--- config.mk ---
export PLATFORM = ihp-sg13g2
export DESIGN_NAME = user_clock_monitor_flat
export DESIGN_NICKNAME = d
export VERILOG_FILES = /design/src/rtl/user_clock_monitor_if.sv /design/src/rtl/user_clock_monitor.sv /design/src/flat_wrapper.sv
export SDC_FILE = /design/constraint.sdc
export NUM_CORES = 1
export LEC_CHECK = 0
export ABC_CLOCK_PERIOD_IN_PS = 1390
export BUFFER_PORTS_ARGS = -buffer_cell sg13g2_buf_2
export CORE_ASPECT_RATIO = 1.75
export CORE_MARGIN = 22
export CORE_UTILIZATION = 58
export DETAILED_ROUTE_END_ITERATION = 10
export GPL_TIMING_DRIVEN = 0
export PLACE_DENSITY = 0.8
export SYNTH_ARGS = -nofsm -noshare
export SYNTH_HDL_FRONTEND = slang
export SYNTH_SLANG_ARGS = --single-unit
--- constraint.sdc ---
create_clock -name CLK_IN -period 1.39 [get_ports CLK_IN]
set_input_delay 0.139 -clock CLK_IN [delete_from_list [all_inputs] [get_ports CLK_IN]]
set_output_delay 0.139 -clock CLK_IN [all_outputs]
set_load 0.02 [all_outputs]
--- src/rtl/user_clock_monitor_if.sv ---
// User-clock monitor bundle: the incoming user clock and the status it produces.
// The monitor takes the master side; status consumers (and the clock source) take the slave side.
interface user_clock_monitor_if;
  logic        CLK_USER;
  logic [15:0] PERIOD;
  logic [15:0] HIGH_TIME;
  logic        PERIOD_VLD;
  logic        LOCKED;
  logic        LOST;
  logic [7:0]  BAD_CNT;
  logic        RST_USER_OUT;

  modport master (
    input  CLK_USER,
    output PERIOD, HIGH_TIME, PERIOD_VLD, LOCKED, LOST, BAD_CNT, RST_USER_OUT
  );

  modport slave (
    output CLK_USER,
    input  PERIOD, HIGH_TIME, PERIOD_VLD, LOCKED, LOST, BAD_CNT, RST_USER_OUT
  );
endinterface

--- src/rtl/user_clock_monitor.sv ---
// Receive-side user-clock checker: measures period/high time of CLK_USER in
// CLK_IN cycles, locks after a run of in-tolerance periods, flags clock loss
// and holds the user-logic reset until the clock has been stable long enough.
module user_clock_monitor #(
  parameter int NOM_PERIOD = 50,
  parameter int TOL        = 2,
  parameter int LOCK_COUNT = 8,
  parameter int RST_HOLD   = 5,
  parameter int TIMEOUT    = 100
) (
  input  logic                 CLK_IN,
  input  logic                 RST,
  user_clock_monitor_if.master ucm
);

  localparam logic [15:0] P_LO   = 16'(NOM_PERIOD - TOL);
  localparam logic [15:0] P_HI   = 16'(NOM_PERIOD + TOL);
  localparam logic [15:0] T_OUT  = 16'(TIMEOUT);
  localparam logic [7:0]  LC_N   = 8'(LOCK_COUNT);
  localparam logic [7:0]  RH_N   = 8'(RST_HOLD);

  typedef enum logic [1:0] {IDLE, MEASURE, HOLD, RUN} state_t;

  state_t      state_q, state_d;
  logic        s1_q, s2_q, s3_q;
  logic [15:0] cnt_q, period_q, high_q;
  logic        vld_q, lost_q, seen_q;
  logic        locked_q, rst_user_q;
  logic [7:0]  bad_q, bad_d, good_q, good_d, hold_q, hold_d;
  logic [7:0]  bad_inc;
  logic        rise, fall, period_evt, good, timeout;

  // Edge pulses come from the last two synchronizer stages; s1 only absorbs metastability.
  assign rise       = s2_q & ~s3_q;
  assign fall       = ~s2_q & s3_q;
  // The arming rise after reset or loss has no previous rise to measure against.
  assign period_evt = rise & seen_q;
  assign good       = (cnt_q >= P_LO) && (cnt_q <= P_HI);
  // A rise landing on the timeout count wins: it is judged as a (bad) period instead.
  assign timeout    = (state_q != IDLE) && (cnt_q == T_OUT) && !rise;
  assign bad_inc    = (bad_q == 8'hFF) ? bad_q : bad_q + 8'd1;

  // Synchronizer, interval counter and measurement registers.
  always_ff @(posedge CLK_IN) begin
    if (RST) begin
      s1_q     <= 1'b0;
      s2_q     <= 1'b0;
      s3_q     <= 1'b0;
      cnt_q    <= 16'd0;
      period_q <= 16'd0;
      high_q   <= 16'd0;
      vld_q    <= 1'b0;
      lost_q   <= 1'b0;
      seen_q   <= 1'b0;
    end else begin
      s1_q <= ucm.CLK_USER;
      s2_q <= s1_q;
      s3_q <= s2_q;
      if (rise) begin
        cnt_q <= 16'd1;
      end else if (cnt_q != 16'hFFFF) begin
        cnt_q <= cnt_q + 16'd1;
      end
      if (fall && seen_q) begin
        high_q <= cnt_q;
      end
      vld_q <= period_evt;
      if (period_evt) begin
        period_q <= cnt_q;
      end
      if (rise) begin
        seen_q <= 1'b1;
        lost_q <= 1'b0;
      end else if (timeout) begin
        seen_q <= 1'b0;
        lost_q <= 1'b1;
      end
    end
  end

  // Lock FSM state, counters and the status flags registered from next-state.
  always_ff @(posedge CLK_IN) begin
    if (RST) begin
      state_q    <= IDLE;
      good_q     <= 8'd0;
      hold_q     <= 8'd0;
      bad_q      <= 8'd0;
      locked_q   <= 1'b0;
      rst_user_q <= 1'b1;
    end else begin
      state_q    <= state_d;
      good_q     <= good_d;
      hold_q     <= hold_d;
      bad_q      <= bad_d;
      locked_q   <= (state_d == HOLD) || (state_d == RUN);
      rst_user_q <= (state_d != RUN);
    end
  end

  // Next-state: count good periods to lock, count rising edges to release reset, drop on bad or lost clock.
  always_comb begin
    state_d = state_q;
    good_d  = good_q;
    hold_d  = hold_q;
    bad_d   = bad_q;
    case (state_q)
      IDLE: begin
        if (rise) begin
          state_d = MEASURE;
          good_d  = 8'd0;
        end
      end
      MEASURE: begin
        if (period_evt) begin
          if (good) begin
            good_d = good_q + 8'd1;
            if (good_q + 8'd1 == LC_N) begin
              state_d = HOLD;
              hold_d  = 8'd0;
            end
          end else begin
            good_d = 8'd0;
            bad_d  = bad_inc;
          end
        end
      end
      HOLD: begin
        if (period_evt) begin
          if (good) begin
            hold_d = hold_q + 8'd1;
            if (hold_q + 8'd1 == RH_N) begin
              state_d = RUN;
            end
          end else begin
            state_d = MEASURE;
            good_d  = 8'd0;
            bad_d   = bad_inc;
          end
        end
      end
      RUN: begin
        if (period_evt && !good) begin
          state_d = MEASURE;
          good_d  = 8'd0;
          bad_d   = bad_inc;
        end
      end
      default: state_d = IDLE;
    endcase
    if (timeout) begin
      state_d = IDLE;
    end
  end

  assign ucm.PERIOD       = period_q;
  assign ucm.HIGH_TIME    = high_q;
  assign ucm.PERIOD_VLD   = vld_q;
  assign ucm.LOCKED       = locked_q;
  assign ucm.LOST         = lost_q;
  assign ucm.BAD_CNT      = bad_q;
  assign ucm.RST_USER_OUT = rst_user_q;

endmodule

--- src/flat_wrapper.sv ---
// flat-port wrapper written by rule: the top's interface ports become plain ports
module user_clock_monitor_flat 
#(
  parameter int NOM_PERIOD = 50,
  parameter int TOL        = 2,
  parameter int LOCK_COUNT = 8,
  parameter int RST_HOLD   = 5,
  parameter int TIMEOUT    = 100
)
  (CLK_IN, RST, ucm_CLK_USER, ucm_PERIOD, ucm_HIGH_TIME, ucm_PERIOD_VLD, ucm_LOCKED, ucm_LOST, ucm_BAD_CNT, ucm_RST_USER_OUT);
  user_clock_monitor_if ucm_i ();
  input  logic CLK_IN;
  input  logic RST;
  input wire logic [$bits(ucm_i.CLK_USER)-1:0] ucm_CLK_USER;
  output wire logic [$bits(ucm_i.PERIOD)-1:0] ucm_PERIOD;
  output wire logic [$bits(ucm_i.HIGH_TIME)-1:0] ucm_HIGH_TIME;
  output wire logic [$bits(ucm_i.PERIOD_VLD)-1:0] ucm_PERIOD_VLD;
  output wire logic [$bits(ucm_i.LOCKED)-1:0] ucm_LOCKED;
  output wire logic [$bits(ucm_i.LOST)-1:0] ucm_LOST;
  output wire logic [$bits(ucm_i.BAD_CNT)-1:0] ucm_BAD_CNT;
  output wire logic [$bits(ucm_i.RST_USER_OUT)-1:0] ucm_RST_USER_OUT;
  assign ucm_i.CLK_USER = ucm_CLK_USER;
  assign ucm_PERIOD = ucm_i.PERIOD;
  assign ucm_HIGH_TIME = ucm_i.HIGH_TIME;
  assign ucm_PERIOD_VLD = ucm_i.PERIOD_VLD;
  assign ucm_LOCKED = ucm_i.LOCKED;
  assign ucm_LOST = ucm_i.LOST;
  assign ucm_BAD_CNT = ucm_i.BAD_CNT;
  assign ucm_RST_USER_OUT = ucm_i.RST_USER_OUT;
  user_clock_monitor #(.NOM_PERIOD(NOM_PERIOD), .TOL(TOL), .LOCK_COUNT(LOCK_COUNT), .RST_HOLD(RST_HOLD), .TIMEOUT(TIMEOUT)) u_core (.CLK_IN(CLK_IN), .RST(RST), .ucm(ucm_i));
endmodule
--- ihp-sg13g2_excerpts/config.mk ---
# From ihp-sg13g2/config.mk (excerpt)
# A value set with ?= is a default, which the design's own settings replace.
export DONT_USE_CELLS += \
sg13g2_lgcp_1 \
sg13g2_sighold \
sg13g2_slgcp_1 \
sg13g2_dfrbp_2
export MIN_ROUTING_LAYER    ?= Metal2
export MAX_ROUTING_LAYER    ?= Metal5
--- ihp-sg13g2_excerpts/tech.lef ---
# From ihp-sg13g2/lef/sg13g2_tech.lef (excerpt)
LAYER Metal1
  TYPE ROUTING ;
  DIRECTION HORIZONTAL ;
  PITCH 0.42 ;
  WIDTH 0.16 ;
END Metal1
LAYER Metal2
  TYPE ROUTING ;
  DIRECTION VERTICAL ;
  PITCH 0.48 ;
  WIDTH 0.20 ;
END Metal2
LAYER Metal3
  TYPE ROUTING ;
  DIRECTION HORIZONTAL ;
  PITCH 0.42 ;
  WIDTH 0.20 ;
END Metal3
LAYER Metal4
  TYPE ROUTING ;
  DIRECTION VERTICAL ;
  PITCH 0.48 ;
  WIDTH 0.20 ;
END Metal4
LAYER Metal5
  TYPE ROUTING ;
  DIRECTION HORIZONTAL ;
  PITCH 0.42 ;
  WIDTH 0.20 ;
END Metal5
# From ihp-sg13g2/lef/sg13g2_stdcell.lef (excerpt)
SITE CoreSite
  CLASS CORE ;
  SIZE 0.48 BY 3.78 ;
END CoreSite
--- ihp-sg13g2_excerpts/setRC.tcl ---
# From ihp-sg13g2/setRC.tcl (excerpt)
# kohm/um and pF/um, for estimates until the routed wires are extracted.
set_layer_rc -layer Metal2 -resistance 2.53519E-03 -capacitance 1.69121E-04
set_layer_rc -layer Metal3 -resistance 1.54329E-03 -capacitance 1.82832E-04
set_layer_rc -layer Metal4 -resistance 6.31424E-04 -capacitance 1.66454E-04
set_layer_rc -layer Metal5 -resistance 6.84051E-04 -capacitance 8.57431E-05
set_wire_rc -signal -resistance 2.07259E-03 -capacitance 1.73072E-04
set_wire_rc -clock -resistance 2.48603E-03 -capacitance 1.44812E-04
--- ihp-sg13g2_excerpts/cells.lib ---
/* Excerpt of the cell library that the flow read, with its values unchanged. Cells: for some kinds
   of gate, the type with the most instances after synthesis (run 1). It also covers part of the
   worst setup path after layout (run 1). Delay tables are given for some arcs of that path, cut to
   the rows and columns near its slews and loads. The other tables are samples, cut to their first
   index points. Everything else is left out. */
/* ihp-sg13g2/lib/sg13g2_stdcell_typ_1p20V_25C.lib */
library (sg13g2_stdcell_typ_1p20V_25C) {
  delay_model : table_lookup;
  capacitive_load_unit (1,pf);
  leakage_power_unit : "1pW";
  time_unit : "1ns";
  voltage_unit : "1V";
  nom_temperature : 25;
  nom_voltage : 1.2;
  operating_conditions (sg13g2_stdcell_typ_1p20V_25C) {
    process : 1;
    temperature : 25;
    voltage : 1.2;
  }
  lu_table_template (TIMING_DELAY_7x7ds1) {
    variable_1 : input_net_transition;
    variable_2 : total_output_net_capacitance;
  }
  power_lut_template (passive_POWER_7x1ds1) {
    variable_1 : input_transition_time;
  }
  cell (sg13g2_a21oi_1) {
    area : 9.072;
    cell_leakage_power : 114.477;
    pin (Y) {
      direction : "output";
      function : "!((A1*A2)+B1)";
    }
    pin (A1) {
      direction : "input";
      capacitance : 0.00301392;
    }
    pin (A2) {
      direction : "input";
      capacitance : 0.00304949;
    }
    pin (B1) {
      direction : "input";
      capacitance : 0.00287829;
    }
  }
  cell (sg13g2_and3_1) {
    area : 12.7008;
    pin (X) {
      direction : "output";
      function : "(A*B*C)";
      timing () {
        related_pin : "A";
        timing_sense : positive_unate;
        timing_type : combinational;
        cell_rise (TIMING_DELAY_7x7ds1) {
          index_1 ("0.0186, 0.0966");
          index_2 ("0.001, 0.0234, 0.039");
          values ( \
            "0.0899004, 0.165508, 0.209471", \
            "0.1217, 0.197818, 0.242069" \
          );
        }
      }
    }
    pin (A) {
      direction : "input";
      capacitance : 0.00253572;
    }
    pin (B) {
      direction : "input";
      capacitance : 0.00251441;
    }
    pin (C) {
      direction : "input";
      capacitance : 0.00252248;
    }
  }
  cell (sg13g2_buf_2) {
    area : 9.072;
    pin (X) {
      direction : "output";
      function : "A";
      timing () {
        related_pin : "A";
        timing_sense : positive_unate;
        timing_type : combinational;
        cell_rise (TIMING_DELAY_7x7ds1) {
          index_1 ("0.0186, 0.0966");
          index_2 ("0.001, 0.0468");
          values ( \
            "0.0560683, 0.126202", \
            "0.0935084, 0.164723" \
          );
        }
      }
    }
    pin (A) {
      direction : "input";
      capacitance : 0.00261926;
    }
  }
  cell (sg13g2_dfrbpq_1) {
    area : 48.9888;
    cell_leakage_power : 510.516;
    pin (Q) {
      direction : "output";
      function : "IQ";
    }
    pin (CLK) {
      direction : "input";
      capacitance : 0.00276968;
      internal_power () {
        rise_power (passive_POWER_7x1ds1) {
          index_1 ("0.0186, 0.0966, 0.174");
          values ( \
            "0.0110468, 0.0106605, 0.0106869" \
          );
        }
      }
    }
    pin (D) {
      direction : "input";
      capacitance : 0.00141962;
    }
    pin (RESET_B) {
      direction : "input";
      capacitance : 0.00508666;
    }
    ff (IQ,IQN) {
      clear : "RESET_B'";
      clocked_on : "CLK";
      next_state : "D";
    }
  }
  cell (sg13g2_inv_1) {
    area : 5.4432;
    cell_leakage_power : 63.0032;
    pin (Y) {
      direction : "output";
      function : "!(A)";
    }
    pin (A) {
      direction : "input";
      capacitance : 0.00286745;
    }
  }
  cell (sg13g2_nand2_1) {
    area : 7.2576;
    cell_leakage_power : 81.2456;
    pin (Y) {
      direction : "output";
      function : "!(A*B)";
    }
    pin (A) {
      direction : "input";
      capacitance : 0.00288593;
    }
    pin (B) {
      direction : "input";
      capacitance : 0.00297812;
    }
  }
  cell (sg13g2_nand4_1) {
    area : 10.8864;
    pin (Y) {
      direction : "output";
      function : "!(A*B*C*D)";
      timing () {
        related_pin : "A";
        timing_sense : negative_unate;
        timing_type : combinational;
        cell_fall (TIMING_DELAY_7x7ds1) {
          index_1 ("0.0186, 0.0966");
          index_2 ("0.001, 0.0234");
          values ( \
            "0.0571422, 0.23621", \
            "0.0832838, 0.269501" \
          );
        }
      }
    }
    pin (A) {
      direction : "input";
      capacitance : 0.00287103;
    }
    pin (B) {
      direction : "input";
      capacitance : 0.00301034;
    }
    pin (C) {
      direction : "input";
      capacitance : 0.00302907;
    }
    pin (D) {
      direction : "input";
      capacitance : 0.00299934;
    }
  }
  cell (sg13g2_nor2_1) {
    area : 7.2576;
    cell_leakage_power : 82.9235;
    pin (Y) {
      direction : "output";
      function : "!(A+B)";
    }
    pin (A) {
      direction : "input";
      capacitance : 0.00304068;
    }
    pin (B) {
      direction : "input";
      capacitance : 0.00291906;
    }
  }
  cell (sg13g2_o21ai_1) {
    area : 9.072;
    pin (Y) {
      direction : "output";
      function : "!((A1+A2)*B1)";
      timing () {
        related_pin : "A1";
        timing_sense : negative_unate;
        timing_type : combinational;
        cell_rise (TIMING_DELAY_7x7ds1) {
          index_1 ("0.0966, 0.174");
          index_2 ("0.001, 0.0234");
          values ( \
            "0.0953483, 0.256032", \
            "0.113884, 0.283765" \
          );
        }
      }
    }
    pin (A1) {
      direction : "input";
      capacitance : 0.00337155;
    }
    pin (A2) {
      direction : "input";
      capacitance : 0.0033406;
    }
    pin (B1) {
      direction : "input";
      capacitance : 0.00320963;
    }
  }
}
=== The excerpt's cells in the synthesized netlist (run 1) ===
{| class="wikitable"
|+ Instances and area
! library cell !! count !! total area (µm²)
|-
| nand2_1 || 86 || 624.2
|-
| dfrbpq_1 || 81 || 3,968.1
|-
| a21oi_1 || 63 || 571.5
|-
| nor2_1 || 30 || 217.7
|-
| inv_1 || 23 || 125.2
|-
| o21ai_1 || 13 || 117.9
|-
| nand4_1 || 10 || 108.9
|-
| and3_1 || 7 || 88.9
|-
| buf_2 || 4 || 36.3
|-
| types not in the excerpt (25) || 138 || 1,536.7
|-
| total || 455 || 7,395.4
|}

=== Slew, load and delay along the final worst setup path (run 1) ===
With extracted wires. A load is pins plus wire; the timer also models wire resistance, so a delay can differ from the table's value at that load.

* Path type: reg2reg
* Launch clock arrival: 0.2963 ns

{| class="wikitable"
|+ Arcs
! library cell !! pins !! edge in and out !! input wire delay (ns) !! input slew (ns) !! output load (pF) !! arc delay (ns)
|-
| dfrbpq_2 || CLK to Q || rise to fall || 0.0000 || 0.0285 || 0.0331 || 0.2147
|-
| nor4_2 || B to Y || fall to rise || 0.0010 || 0.0634 || 0.0145 || 0.2019
|-
| and4_2 || C to X || rise to rise || 0.0002 || 0.1789 || 0.0128 || 0.2437
|-
| buf_2 || A to X || rise to rise || 0.0001 || 0.0605 || 0.0116 || 0.0925
|-
| and3_1 || A to X || rise to rise || 0.0002 || 0.0358 || 0.0116 || 0.1326
|-
| buf_8 || A to X || rise to rise || 0.0002 || 0.0642 || 0.0382 || 0.0925
|-
| nand4_1 || A to Y || rise to fall || 0.0000 || 0.0331 || 0.0092 || 0.1279
|-
| o21ai_1 || A1 to Y || fall to rise || 0.0001 || 0.1373 || 0.0070 || 0.1492
|}

* Arrival time: 1.5533 ns
* Data required time: 1.5434 ns
* Path slack: -0.0099 ns

==> reports/metrics.csv, run 1 <==
stage;metric;value;unit
run_status;run status;finished, violations left;
run_status;violated checks;max-fanout violations, negative setup slack;
critical_path;crit path DAT;1.55;ns
sta;min Tclk post-route;1.40;ns
critical_path;setup slack, reg-to-reg;-0.01;ns
floorplanning;# IOs;47;
clock_tree;CTS Sinks;81;
yosys;top post-synthesis cells by count;nand2_1, dfrbpq_1, a21oi_1, nor2_1, inv_1;
floorplanning;tap cells;0;
sta;# setup viols final;1;
sta;Achievable Freq;0.714;GHz
yosys;most frequent cell after synthesis;nand2_1;
yosys;post-synthesis mux area share;0.491;%
yosys;Compound-Gate Fraction of Synth Area;13.1;%
placement;dpl cell area;8500;µm²
detailed_routing;1st-iter DRT viols;242;
critical_path;R2R Path End;u_core.good_q[7];
sta;Final Max Tran Viols;0;
floorplanning;Die W;129;µm
power_and_ir_drop;Clock power frac;43.5;%
clock_tree;total CTS buffers;17;
yosys;simple logic cell fraction of the synthesized area;26.3;%
sta;PnR worst setup slack;-0.00988;ns
hold_path;HP Class;in2reg;
floorplanning;die height;193;µm
layout;post-route cell area;9570;µm²
detailed_routing;drt drc;0;
global_route;GRT Util Overall;8.96;%
yosys;top cell type by total area after synthesis;dfrbpq_1;
detailed_routing;Final ANT Viol Nets;0;
critical_path;Crit Path Max Fanout;8;
clock_tree;TritonCTS clock tree;built;
power_and_ir_drop;Gate power share;1.8;%
sta;Worst slew margin;89.3;%
job;Max Cap Viol;0;
placement;DP Wirelength;12000;µm
yosys;Synth cell types;34;
detailed_routing;WL/cell;24.1;µm
yosys;area of the mapped netlist;7400;µm²
yosys;largest family of logic cells by synthesized area;simple AND/OR/NAND/NOR gates;
yosys;Mean Syn Cell Area;16.3;µm²
clock_tree;worst skew pair latency;0.30;ns
power_and_ir_drop;sw frac;15.0;%
floorplanning;Core Footprint;12500;µm²
sta;final period utilization;101;%
clock_tree;H-tree depth;4;
hold_path;hold_sp;RST;
hold_path;hold depth;4;
layout;n_diodes;0;
floorplanning;Total Die Area;25000;µm²
sta;Hold WS;0.210;ns
global_route;vias in the first global route;3521;
yosys;Synthesis Warnings;1;
power_and_ir_drop;Flop pwr share;54.7;%
yosys;#FFs+latches synth;81;
layout;layout cell share with drive strength beyond 1;16.5;%
detailed_routing;Detailed Route WL;15600;µm
detailed_routing;via density per instance;5.83;
global_route;initial antenna violation count;0;
critical_path;R2R cell count;7;
sta;final setup skew;0.00512;ns
critical_path;Worst setup SP type;flop;
floorplanning;Initial Util;59.0;%
layout;final layout net count;637;
power_and_ir_drop;Worst IR Drop VDD;7.37;mV
global_route;first-pass GRT wire length;24000;µm
critical_path;Setup CP Type;reg2reg;
floorplanning;Std-Cell Rows;39;
detailed_routing;routed vias;3771;
sta;final hold vios;0;
yosys;XOR/XNOR share of the synthesized area;1.96;%
global_route;largest net degree at the start of global routing;17;
sta;unrepaired setup endpoints after global routing;true;
hold_path;Hold Path End;u_core.good_q[6];
critical_path;required time of the critical path;1.54;ns
power_and_ir_drop;Leak Pwr;242;nW
clock_tree;CTS max path bufs;2;
yosys;Synth top area share;53.7;%
layout;Area growth syn-to-layout;29.4;%
sta;Worst Max-Slew Pin Slew;0.269;ns
detailed_routing;1st-pass router iterations;4;
yosys;Post-synth top flop;dfrbpq_1;
power_and_ir_drop;pwr dens;608;nW/µm²
critical_path;Crit. End Element;flop;
yosys;Mapped Cells;455;
critical_path;R2R Path Start;u_core.cnt_q[14];
power_and_ir_drop;net switching power;0.000871;W
placement;GP Congestion;0.501;
global_route;aggregate global routing overflow;0;
clock_tree;Clock Pin Slew Worst Setup and Hold Paths;0.03;ns
sta;max-fanout violation count;1;
yosys;register area share after synthesis;53.7;%
power_and_ir_drop;internal power;0.00495;W
clock_tree;clock root cell;buf_8;
yosys;Synth area leaders;dfrbpq_1, nand2_1, a21oi_1;
placement;I/O Buffers;45;
[through the flow]
| step | setup TNS (ns) | setup WS (ns) | power [W] | cells | utilization (%) |
|---|---|---|---|---|---|
| 5_1_grt | -0.0407 | -0.0388 | 0.00596 | 647 | 76.4 |
| 6_report | -0.00988 | -0.00988 | 0.00582 | 647 | 76.4 |
| 3_3_place_gp | 0 | 0.00149 | 0.00329 | 580 | 66.9 |
| 2_1_floorplan | 0 | 0.194 | 0.00327 | 535 | - |
| 3_5_place_dp | -1.32 | -0.185 | 0.00330 | 596 | 67.9 |
| 4_1_cts | 0 | 0.00123 | 0.00583 | 634 | 75.1 |
[timing repair]
action                                 CTS  global route
setup endpoints to repair               27            37
pin swaps                                4            12
endpoints found under the hold margin    1             0
hold buffers                             1             0
setup buffers                            5            13
resized for setup                        9            16
[how the worst max path moves through the flow]
| stage | startpoint | endpoint | cells after the start |
|---|---|---|---|
| 5_1_grt | u_core.cnt_q[14] | u_core.good_q[7] | 7 |
| 2_1_floorplan | u_core.cnt_q[9] | u_core.hold_q[7] | 6 |
| 3_3_place_gp | u_core.cnt_q[2] | u_core.cnt_q[5] | 5 |
| 4_1_cts | u_core.cnt_q[1] | u_core.cnt_q[4] | 5 |
| 6_report | u_core.cnt_q[14] | u_core.good_q[7] | 7 |
| 3_5_place_dp | u_core.cnt_q[10] | u_core.hold_q[7] | 7 |
[final cells by class]
class | count | area [µm²]
clock buffer | 17 | 749
clock inverter | 15 | 81.6
timing repair buffer | 80 | 709
fill | 547 | 2960
inverter | 23 | 125
multi-input combinational | 328 | 3110
tie | 81 | 588
buffer | 22 | 207
sequential | 81 | 4000
[critical path, cell delays in order, from the launching register on]
cell	delay, ns
dfrbpq_2	0.21
nor4_2	0.20
and4_2	0.24
buf_2	0.09
and3_1	0.13
buf_8	0.09
nand4_1	0.13
o21ai_1	0.15
[sequential cells by signal, indices dropped and copies added (netlist names), 8 cells and up]
register              cells
u_core.hold_q             8
u_core.ucm.HIGH_TIME     16
u_core.ucm.BAD_CNT        8
u_core.ucm.PERIOD        16
u_core.cnt_q             16
u_core.good_q             8
[kinds of logic after synthesis]
family	after synthesis
AOI/OAI and AO/OA	97
xor gates and xnor gates	10
buffers and inverters	45
DFF	81
muxes	2
other	1
and+or+nand+nor	219
[power by group through the flow]
stage / clock [W] / sequential (W) / combinational, W
finish: 0.00253 / 0.00318 / 0.000104
global route: 0.00266 / 0.00318 / 0.000117
CTS: 0.00255 / 0.00318 / 0.0000982
detailed placement: 0 / 0.00321 / 0.0000950
global placement: 0 / 0.00321 / 0.0000867
floorplan: 0 / 0.00320 / 0.0000672
[routing by layer]
metal   vias up  track usage, %  routed length (µm)
Metal1     1917               -                   -
Metal3      181            10.2                5080
Metal4        0           0.359                1280
Metal5        -               0                   0
Metal2     1673            27.4                9240
[placed cells by master, fill, tap and decap left out, types with 13 or more instances in the layout]
cell / count
nand2_1: 86
dfrbpq_1: 66
nor2_1: 29
dfrbpq_2: 15
tiehi: 81
buf_2: 54
nand3_1: 15
a21oi_1: 63
o21ai_1: 13
buf_16: 16
inv_1: 38
buf_1: 40
Power figures use the tool's default switching activity.
==> inputs of run 2 (changes only) <==
--- a/config.mk
+++ b/config.mk
@@ -9,5 +9,5 @@
 export BUFFER_PORTS_ARGS = -buffer_cell sg13g2_buf_2
 export CORE_ASPECT_RATIO = 1.75
-export CORE_MARGIN = 22
+export CORE_MARGIN = 18
 export CORE_UTILIZATION = 58
 export DETAILED_ROUTE_END_ITERATION = 10
==> constraint.sdc (replaced) <==
create_clock -name CLK_IN -period 1.39 [get_ports CLK_IN]
set_input_delay 0.0695 -clock CLK_IN [delete_from_list [all_inputs] [get_ports CLK_IN]]
set_output_delay 0.0695 -clock CLK_IN [all_outputs]
set_load 0.02 [all_outputs]
==> run 2 against run 1 <==
Against the previous run:
- the flow finishes with violations (max-fanout violations)
- global-route usage up 0.93 points
- utilization about the same
- setup slack better by 0.048 ns
- clock-buffer cell count unchanged
- largest cell class unchanged
- clock power about the same
- critical path depth up 1
==> reports/metrics.csv, run 2 (synthesis gave the netlist of run 1 again) <==
stage;metric;value;unit
detailed_routing;routed vias;3800;
detailed_routing;Final ANT Viol Nets;0;
sta;TNS Setup;0;ns
global_route;vias in the first global route;3606;
global_route;initial antenna violation count;0;
sta;Achievable Freq;0.740;GHz
global_route;largest net degree at the start of global routing;17;
detailed_routing;1st-iter DRT viols;379;
floorplanning;Core Footprint;12500;µm²
layout;commonest non-fill, non-tap cells in the layout;nand2_1, tiehi, dfrbpq_1;
run_status;violated checks;max-fanout violations;
layout;commonest non-fill, non-tap cell in the layout;nand2_1;
sta;final period utilization;97.3;%
floorplanning;Std-Cell Rows;39;
run_status;run status;finished, violations left;
critical_path;Worst setup SP type;flop;
hold_path;HP Class;in2reg;
critical_path;setup slack, reg-to-reg;0.04;ns
global_route;aggregate global routing overflow;0;
sta;Hold WS;0.181;ns
detailed_routing;WL/cell;24.2;µm
clock_tree;clock root cell;buf_8;
sta;min Tclk post-route;1.35;ns
critical_path;Crit. End Element;flop;
critical_path;Setup CP Type;reg2reg;
sta;# setup viols final;0;
floorplanning;die height;185;µm
power_and_ir_drop;pwr dens;608;nW/µm²
clock_tree;worst skew pair latency;0.30;ns
sta;max-fanout violation count;1;
layout;Area growth syn-to-layout;29.4;%
sta;Final Max Tran Viols;0;
placement;GP Congestion;0.485;
sta;final setup skew;0.00841;ns
sta;Worst slew margin;86.7;%
detailed_routing;1st-pass router iterations;5;
floorplanning;Die W;121;µm
power_and_ir_drop;Leak Pwr;241;nW
layout;Fillers;556;
detailed_routing;drt drc;0;
clock_tree;CTS Sinks;81;
critical_path;crit path DAT;1.53;ns
placement;DP Wirelength;11700;µm
floorplanning;Total Die Area;22500;µm²
layout;layout cell share with drive strength beyond 1;16.1;%
floorplanning;tap cells;0;
sta;Worst Max-Slew Pin Slew;0.332;ns
critical_path;required time of the critical path;1.57;ns
job;Max Cap Viol;0;
floorplanning;Initial Util;59.0;%
detailed_routing;Detailed Route WL;15600;µm
critical_path;Crit Path Max Fanout;8;
global_route;first-pass GRT wire length;24100;µm
power_and_ir_drop;Worst IR Drop VDD;9.15;mV
clock_tree;CTS max path bufs;2;
clock_tree;H-tree depth;4;
layout;n_diodes;0;
clock_tree;total CTS buffers;17;
layout;Final Util;76.4;%
clock_tree;TritonCTS clock tree;built;
detailed_routing;via density per instance;5.88;
sta;unrepaired setup endpoints after global routing;true;
floorplanning;# IOs;47;
placement;I/O Buffers;45;
clock_tree;Clock Pin Slew Worst Setup and Hold Paths;0.03;ns
global_route;GRT Util Overall;9.89;%
layout;final layout net count;636;
sta;final hold vios;0;
-- run 2: cell count changes in the layout (fill, tap and decap cells not counted), sizes merged --
cell  delta
buf      -1
-- run 2: area by class of cell --
class | instances | area (µm²) | share of cell area (%)
clock buffers | 17 | 749 | 7.83
repair buffers | 79 | 713 | 7.45
tie cells | 81 | 588 | 6.14
flip-flops and latches | 81 | 3990 | 41.7
clock inverters | 15 | 81.6 | 0.853
multi-input cells | 328 | 3120 | 32.6
plain buffers | 22 | 207 | 2.16
inverters | 23 | 125 | 1.31
-- run 2: worst paths after layout --
kind                    from                    end  cells past startpoint
min                      RST       u_core.good_q[6]                      4
max          u_core.cnt_q[3]  u_core.ucm.BAD_CNT[5]                      8
max reg2reg  u_core.cnt_q[3]  u_core.ucm.BAD_CNT[5]                      8
min reg2reg      u_core.s1_q            u_core.s2_q                      1
-- run 2: worst max-delay path: stages, from the launching register on --
cell	delay, ns
dfrbpq_1	0.26
nor2_1	0.10
and4_1	0.10
buf_2	0.10
a221oi_1	0.17
buf_2	0.13
buf_2	0.12
nand3_1	0.11
mux2_1	0.15
-- run 2: report_power, final --
part	internal, W	switching (W)
clock	0.00175	0.000779
sequential	0.00317	0.0000126
combinational	0.0000255	0.0000800
total	0.00495	0.000872
-- run 2: stage by stage --
stage / instances / instance area, µm² / setup WS (ns) / power, W
after CTS: 634 / 9410 / 0.00384 / 0.00583
after detailed placement: 596 / 8500 / -0.169 / 0.00330
final: 646 / 9570 / 0.0382 / 0.00582
after global routing: 646 / 9570 / -0.00995 / 0.00596
after floorplan: 535 / 7980 / 0.194 / 0.00327
after global placement: 580 / 8380 / -0.0360 / 0.00329
-- run 2: repair_timing --
| item | 4_1_cts | 5_1_grt |
|---|---|---|
| gates cloned | 0 | 0 |
| setup buffers | 5 | 12 |
| endpoints found under the hold margin | 1 | 0 |
| pin swaps | 3 | 7 |
| hold buffers | 1 | 0 |
| endpoints found under the setup margin | 25 | 41 |
| resized for setup | 9 | 15 |
-- run 2: layer usage --
| metal | wire length [µm] | part of all wire, % | vias up | track usage (%) |
|---|---|---|---|---|
| Metal5 | 15 | 0.096 | - | 0 |
| Metal4 | 1080 | 6.9 | 3 | 0.165 |
| Metal3 | 4880 | 31 | 182 | 11.3 |
| Metal2 | 9630 | 62 | 1691 | 30.1 |
| Metal1 | - | - | 1924 | - |
==> inputs of run 3 (changes only) <==
CAP_MARGIN = 20   (was unset)
CORE_UTILIZATION = 60   (was 58)
CTS_BUF_LIST = sg13g2_buf_4 sg13g2_buf_8   (was unset)
PLACE_DENSITY = 0.83   (was 0.8)
==> run 3 against run 2 <==
Against the previous run:
- via count increased by 0.29%
- sequential share of layout area grew 1.6 points
- final cell count rose by 0.46%
- the run still ends with max-fanout violations unresolved
- critical path depth fell by 2
- die area decreased by 2.5%
- flip-flop and latch count is the same
- critical path type unchanged
- clock power decreased by 38%
- fmax rose by 1.7%
- total power down 17%
==> reports/metrics.csv, run 3 (synthesis gave the netlist of run 1 again) <==
stage;metric;value;unit
run_status;run status;finished, violations left;
run_status;violated checks;max-fanout violations;
detailed_routing;1st-pass router iterations;5;
critical_path;Crit. End Element;flop;
clock_tree;clock root cell;buf_8;
sta;final period utilization;95.6;%
power_and_ir_drop;sw frac;15.0;%
layout;Final Util;76.9;%
critical_path;required time of the critical path;1.50;ns
power_and_ir_drop;pwr dens;525;nW/µm²
global_route;initial antenna violation count;0;
critical_path;crit path DAT;1.44;ns
power_and_ir_drop;Leak Pwr;220;nW
placement;placed insts;596;
detailed_routing;via density per instance;5.87;
sta;Hold WS;0.230;ns
clock_tree;CTS Sinks;81;
global_route;GRT Util Overall;9.80;%
sta;Worst slew margin;87.4;%
clock_tree;total CTS buffers;17;
power_and_ir_drop;Gate power share;2.1;%
critical_path;setup slack, reg-to-reg;0.06;ns
global_route;vias in the first global route;3568;
layout;layout cell share with drive strength beyond 1;16.8;%
detailed_routing;drt drc;0;
detailed_routing;Detailed Route WL;15000;µm
layout;final layout net count;639;
clock_tree;Clock Pin Slew Worst Setup and Hold Paths;0.03;ns
layout;Layout Cells excl Fill;649;
detailed_routing;1st-iter DRT viols;282;
detailed_routing;WL/cell;23.2;µm
placement;GP Congestion;0.482;
critical_path;CP cell instances;nor4_2, and4_2, buf_1, a21o_1, nand3b_1, mux2_1;
critical_path;Worst setup SP type;flop;
job;Max Cap Viol;0;
global_route;largest net degree at the start of global routing;17;
hold_path;HP Class;in2reg;
power_and_ir_drop;Clock power frac;32.2;%
power_and_ir_drop;Tot Pwr;0.00484;W
sta;max-fanout violation count;1;
clock_tree;H-tree depth;4;
global_route;first-pass GRT wire length;23700;µm
power_and_ir_drop;net switching power;0.000728;W
clock_tree;worst skew pair latency;0.23;ns
placement;Place WS;-0.163;ns
detailed_routing;Final ANT Viol Nets;0;
critical_path;Max stage delay on crit path;0.25;ns
power_and_ir_drop;Worst IR Drop VDD;6.29;mV
clock_tree;CTS max path bufs;2;
sta;min Tclk post-route;1.33;ns
critical_path;Crit Path Max Fanout;4;
layout;commonest non-fill, non-tap cell in the layout;nand2_1;
critical_path;highest-delay cell along the critical path;and4_2;
clock_tree;TritonCTS clock tree;built;
floorplanning;Core Footprint;12000;µm²
sta;# setup viols final;0;
layout;Area growth syn-to-layout;24.8;%
layout;Fillers;532;
placement;I/O Buffers;45;
floorplanning;Total Die Area;21900;µm²
sta;Worst Max-Slew Pin Slew;0.317;ns
power_and_ir_drop;internal power;0.00412;W
sta;final setup skew;0.00321;ns
detailed_routing;routed vias;3811;
floorplanning;tap cells;0;
floorplanning;Std-Cell Rows;38;
sta;Achievable Freq;0.752;GHz
layout;n_diodes;0;
critical_path;Setup CP Type;reg2reg;
power_and_ir_drop;Flop pwr share;65.6;%
sta;Final Max Tran Viols;0;
floorplanning;# IOs;47;
sta;PnR worst setup slack;0.0607;ns
layout;commonest non-fill, non-tap cells in the layout;nand2_1, tiehi, dfrbpq_1;
sta;unrepaired setup endpoints after global routing;false;
global_route;aggregate global routing overflow;0;
sta;final hold vios;0;
floorplanning;Initial Util;61.6;%
floorplanning;die height;183;µm
floorplanning;Die W;120;µm
placement;DP Wirelength;11600;µm
run 3: changes by cell type in the layout (fill, tap and decap cells not counted):
cell and delta:
buf_1 +2, dfrbpq_2 +4, buf_16 -16, buf_4 +3
buf_8 +13, buf_2 +1, nor2b_2 +1, nand2b_2 -1
nor2b_1 -1, dfrbpq_1 -4, nand2b_1 +1
run 3: through the flow:
stage	setup TNS, ns	cell area [µm²]
5_1_grt	0	9230
6_report	0	9230
4_1_cts	0	9060
3_5_place_dp	-0.952	8500
2_1_floorplan	0	7980
3_3_place_gp	0	8380
run 3: cell type report:
cell class | instances | area [µm²] | area share [%]
Multi-Input combinational cell | 328 | 3120 | 33.8
Sequential cell | 81 | 4000 | 43.3
Inverter | 23 | 125 | 1.36
Timing Repair Buffer | 82 | 719 | 7.79
Buffer | 22 | 198 | 2.14
Clock inverter | 15 | 81.6 | 0.885
Clock buffer | 17 | 401 | 4.35
Tie cell | 81 | 588 | 6.37
run 3: worst paths after layout:
path                                        from               endpoint  cells past startpoint
worst min register to register       u_core.s1_q            u_core.s2_q                      1
worst max-delay path            u_core.cnt_q[14]  u_core.ucm.BAD_CNT[6]                      6
worst min-delay path                         RST  u_core.ucm.BAD_CNT[6]                      3
worst max register to register  u_core.cnt_q[14]  u_core.ucm.BAD_CNT[6]                      6
run 3: critical path, delay by kind of cell, from the launching register on:
kind,cells,cell delay [ns]
flops,1,0.20
compound gates,1,0.17
simple gates,3,0.55
mux,1,0.16
buf+inv,1,0.13
run 3: timing repair:
item,in CTS,in global routing
hold buffers,1,0
resized for setup,13,14
setup buffers,4,16
setup endpoints to repair,19,42
pin swaps,3,9
endpoints found under the hold margin,1,0
cloned,0,0
run 3: power groups by stage:
stage | Combinational [W] | Sequential (W) | Clock [W]
after floorplan | 0.0000672 | 0.00320 | 0
after global placement | 0.0000868 | 0.00321 | 0
after detailed placement | 0.0000948 | 0.00321 | 0
after CTS | 0.0000978 | 0.00318 | 0.00158
after global routing | 0.000117 | 0.00318 | 0.00167
final | 0.000104 | 0.00318 | 0.00156
run 3: per-layer routing:
metal / up-vias / track usage (%) / part of all wire, % / wire length [µm]
Metal1: 1923 / - / - / -
Metal2: 1732 / 28.6 / 59 / 8910
Metal3: 156 / 11.5 / 32 / 4890
Metal4: 0 / 1.05 / 8.3 / 1250
Metal5: - / 0 / 0 / 0
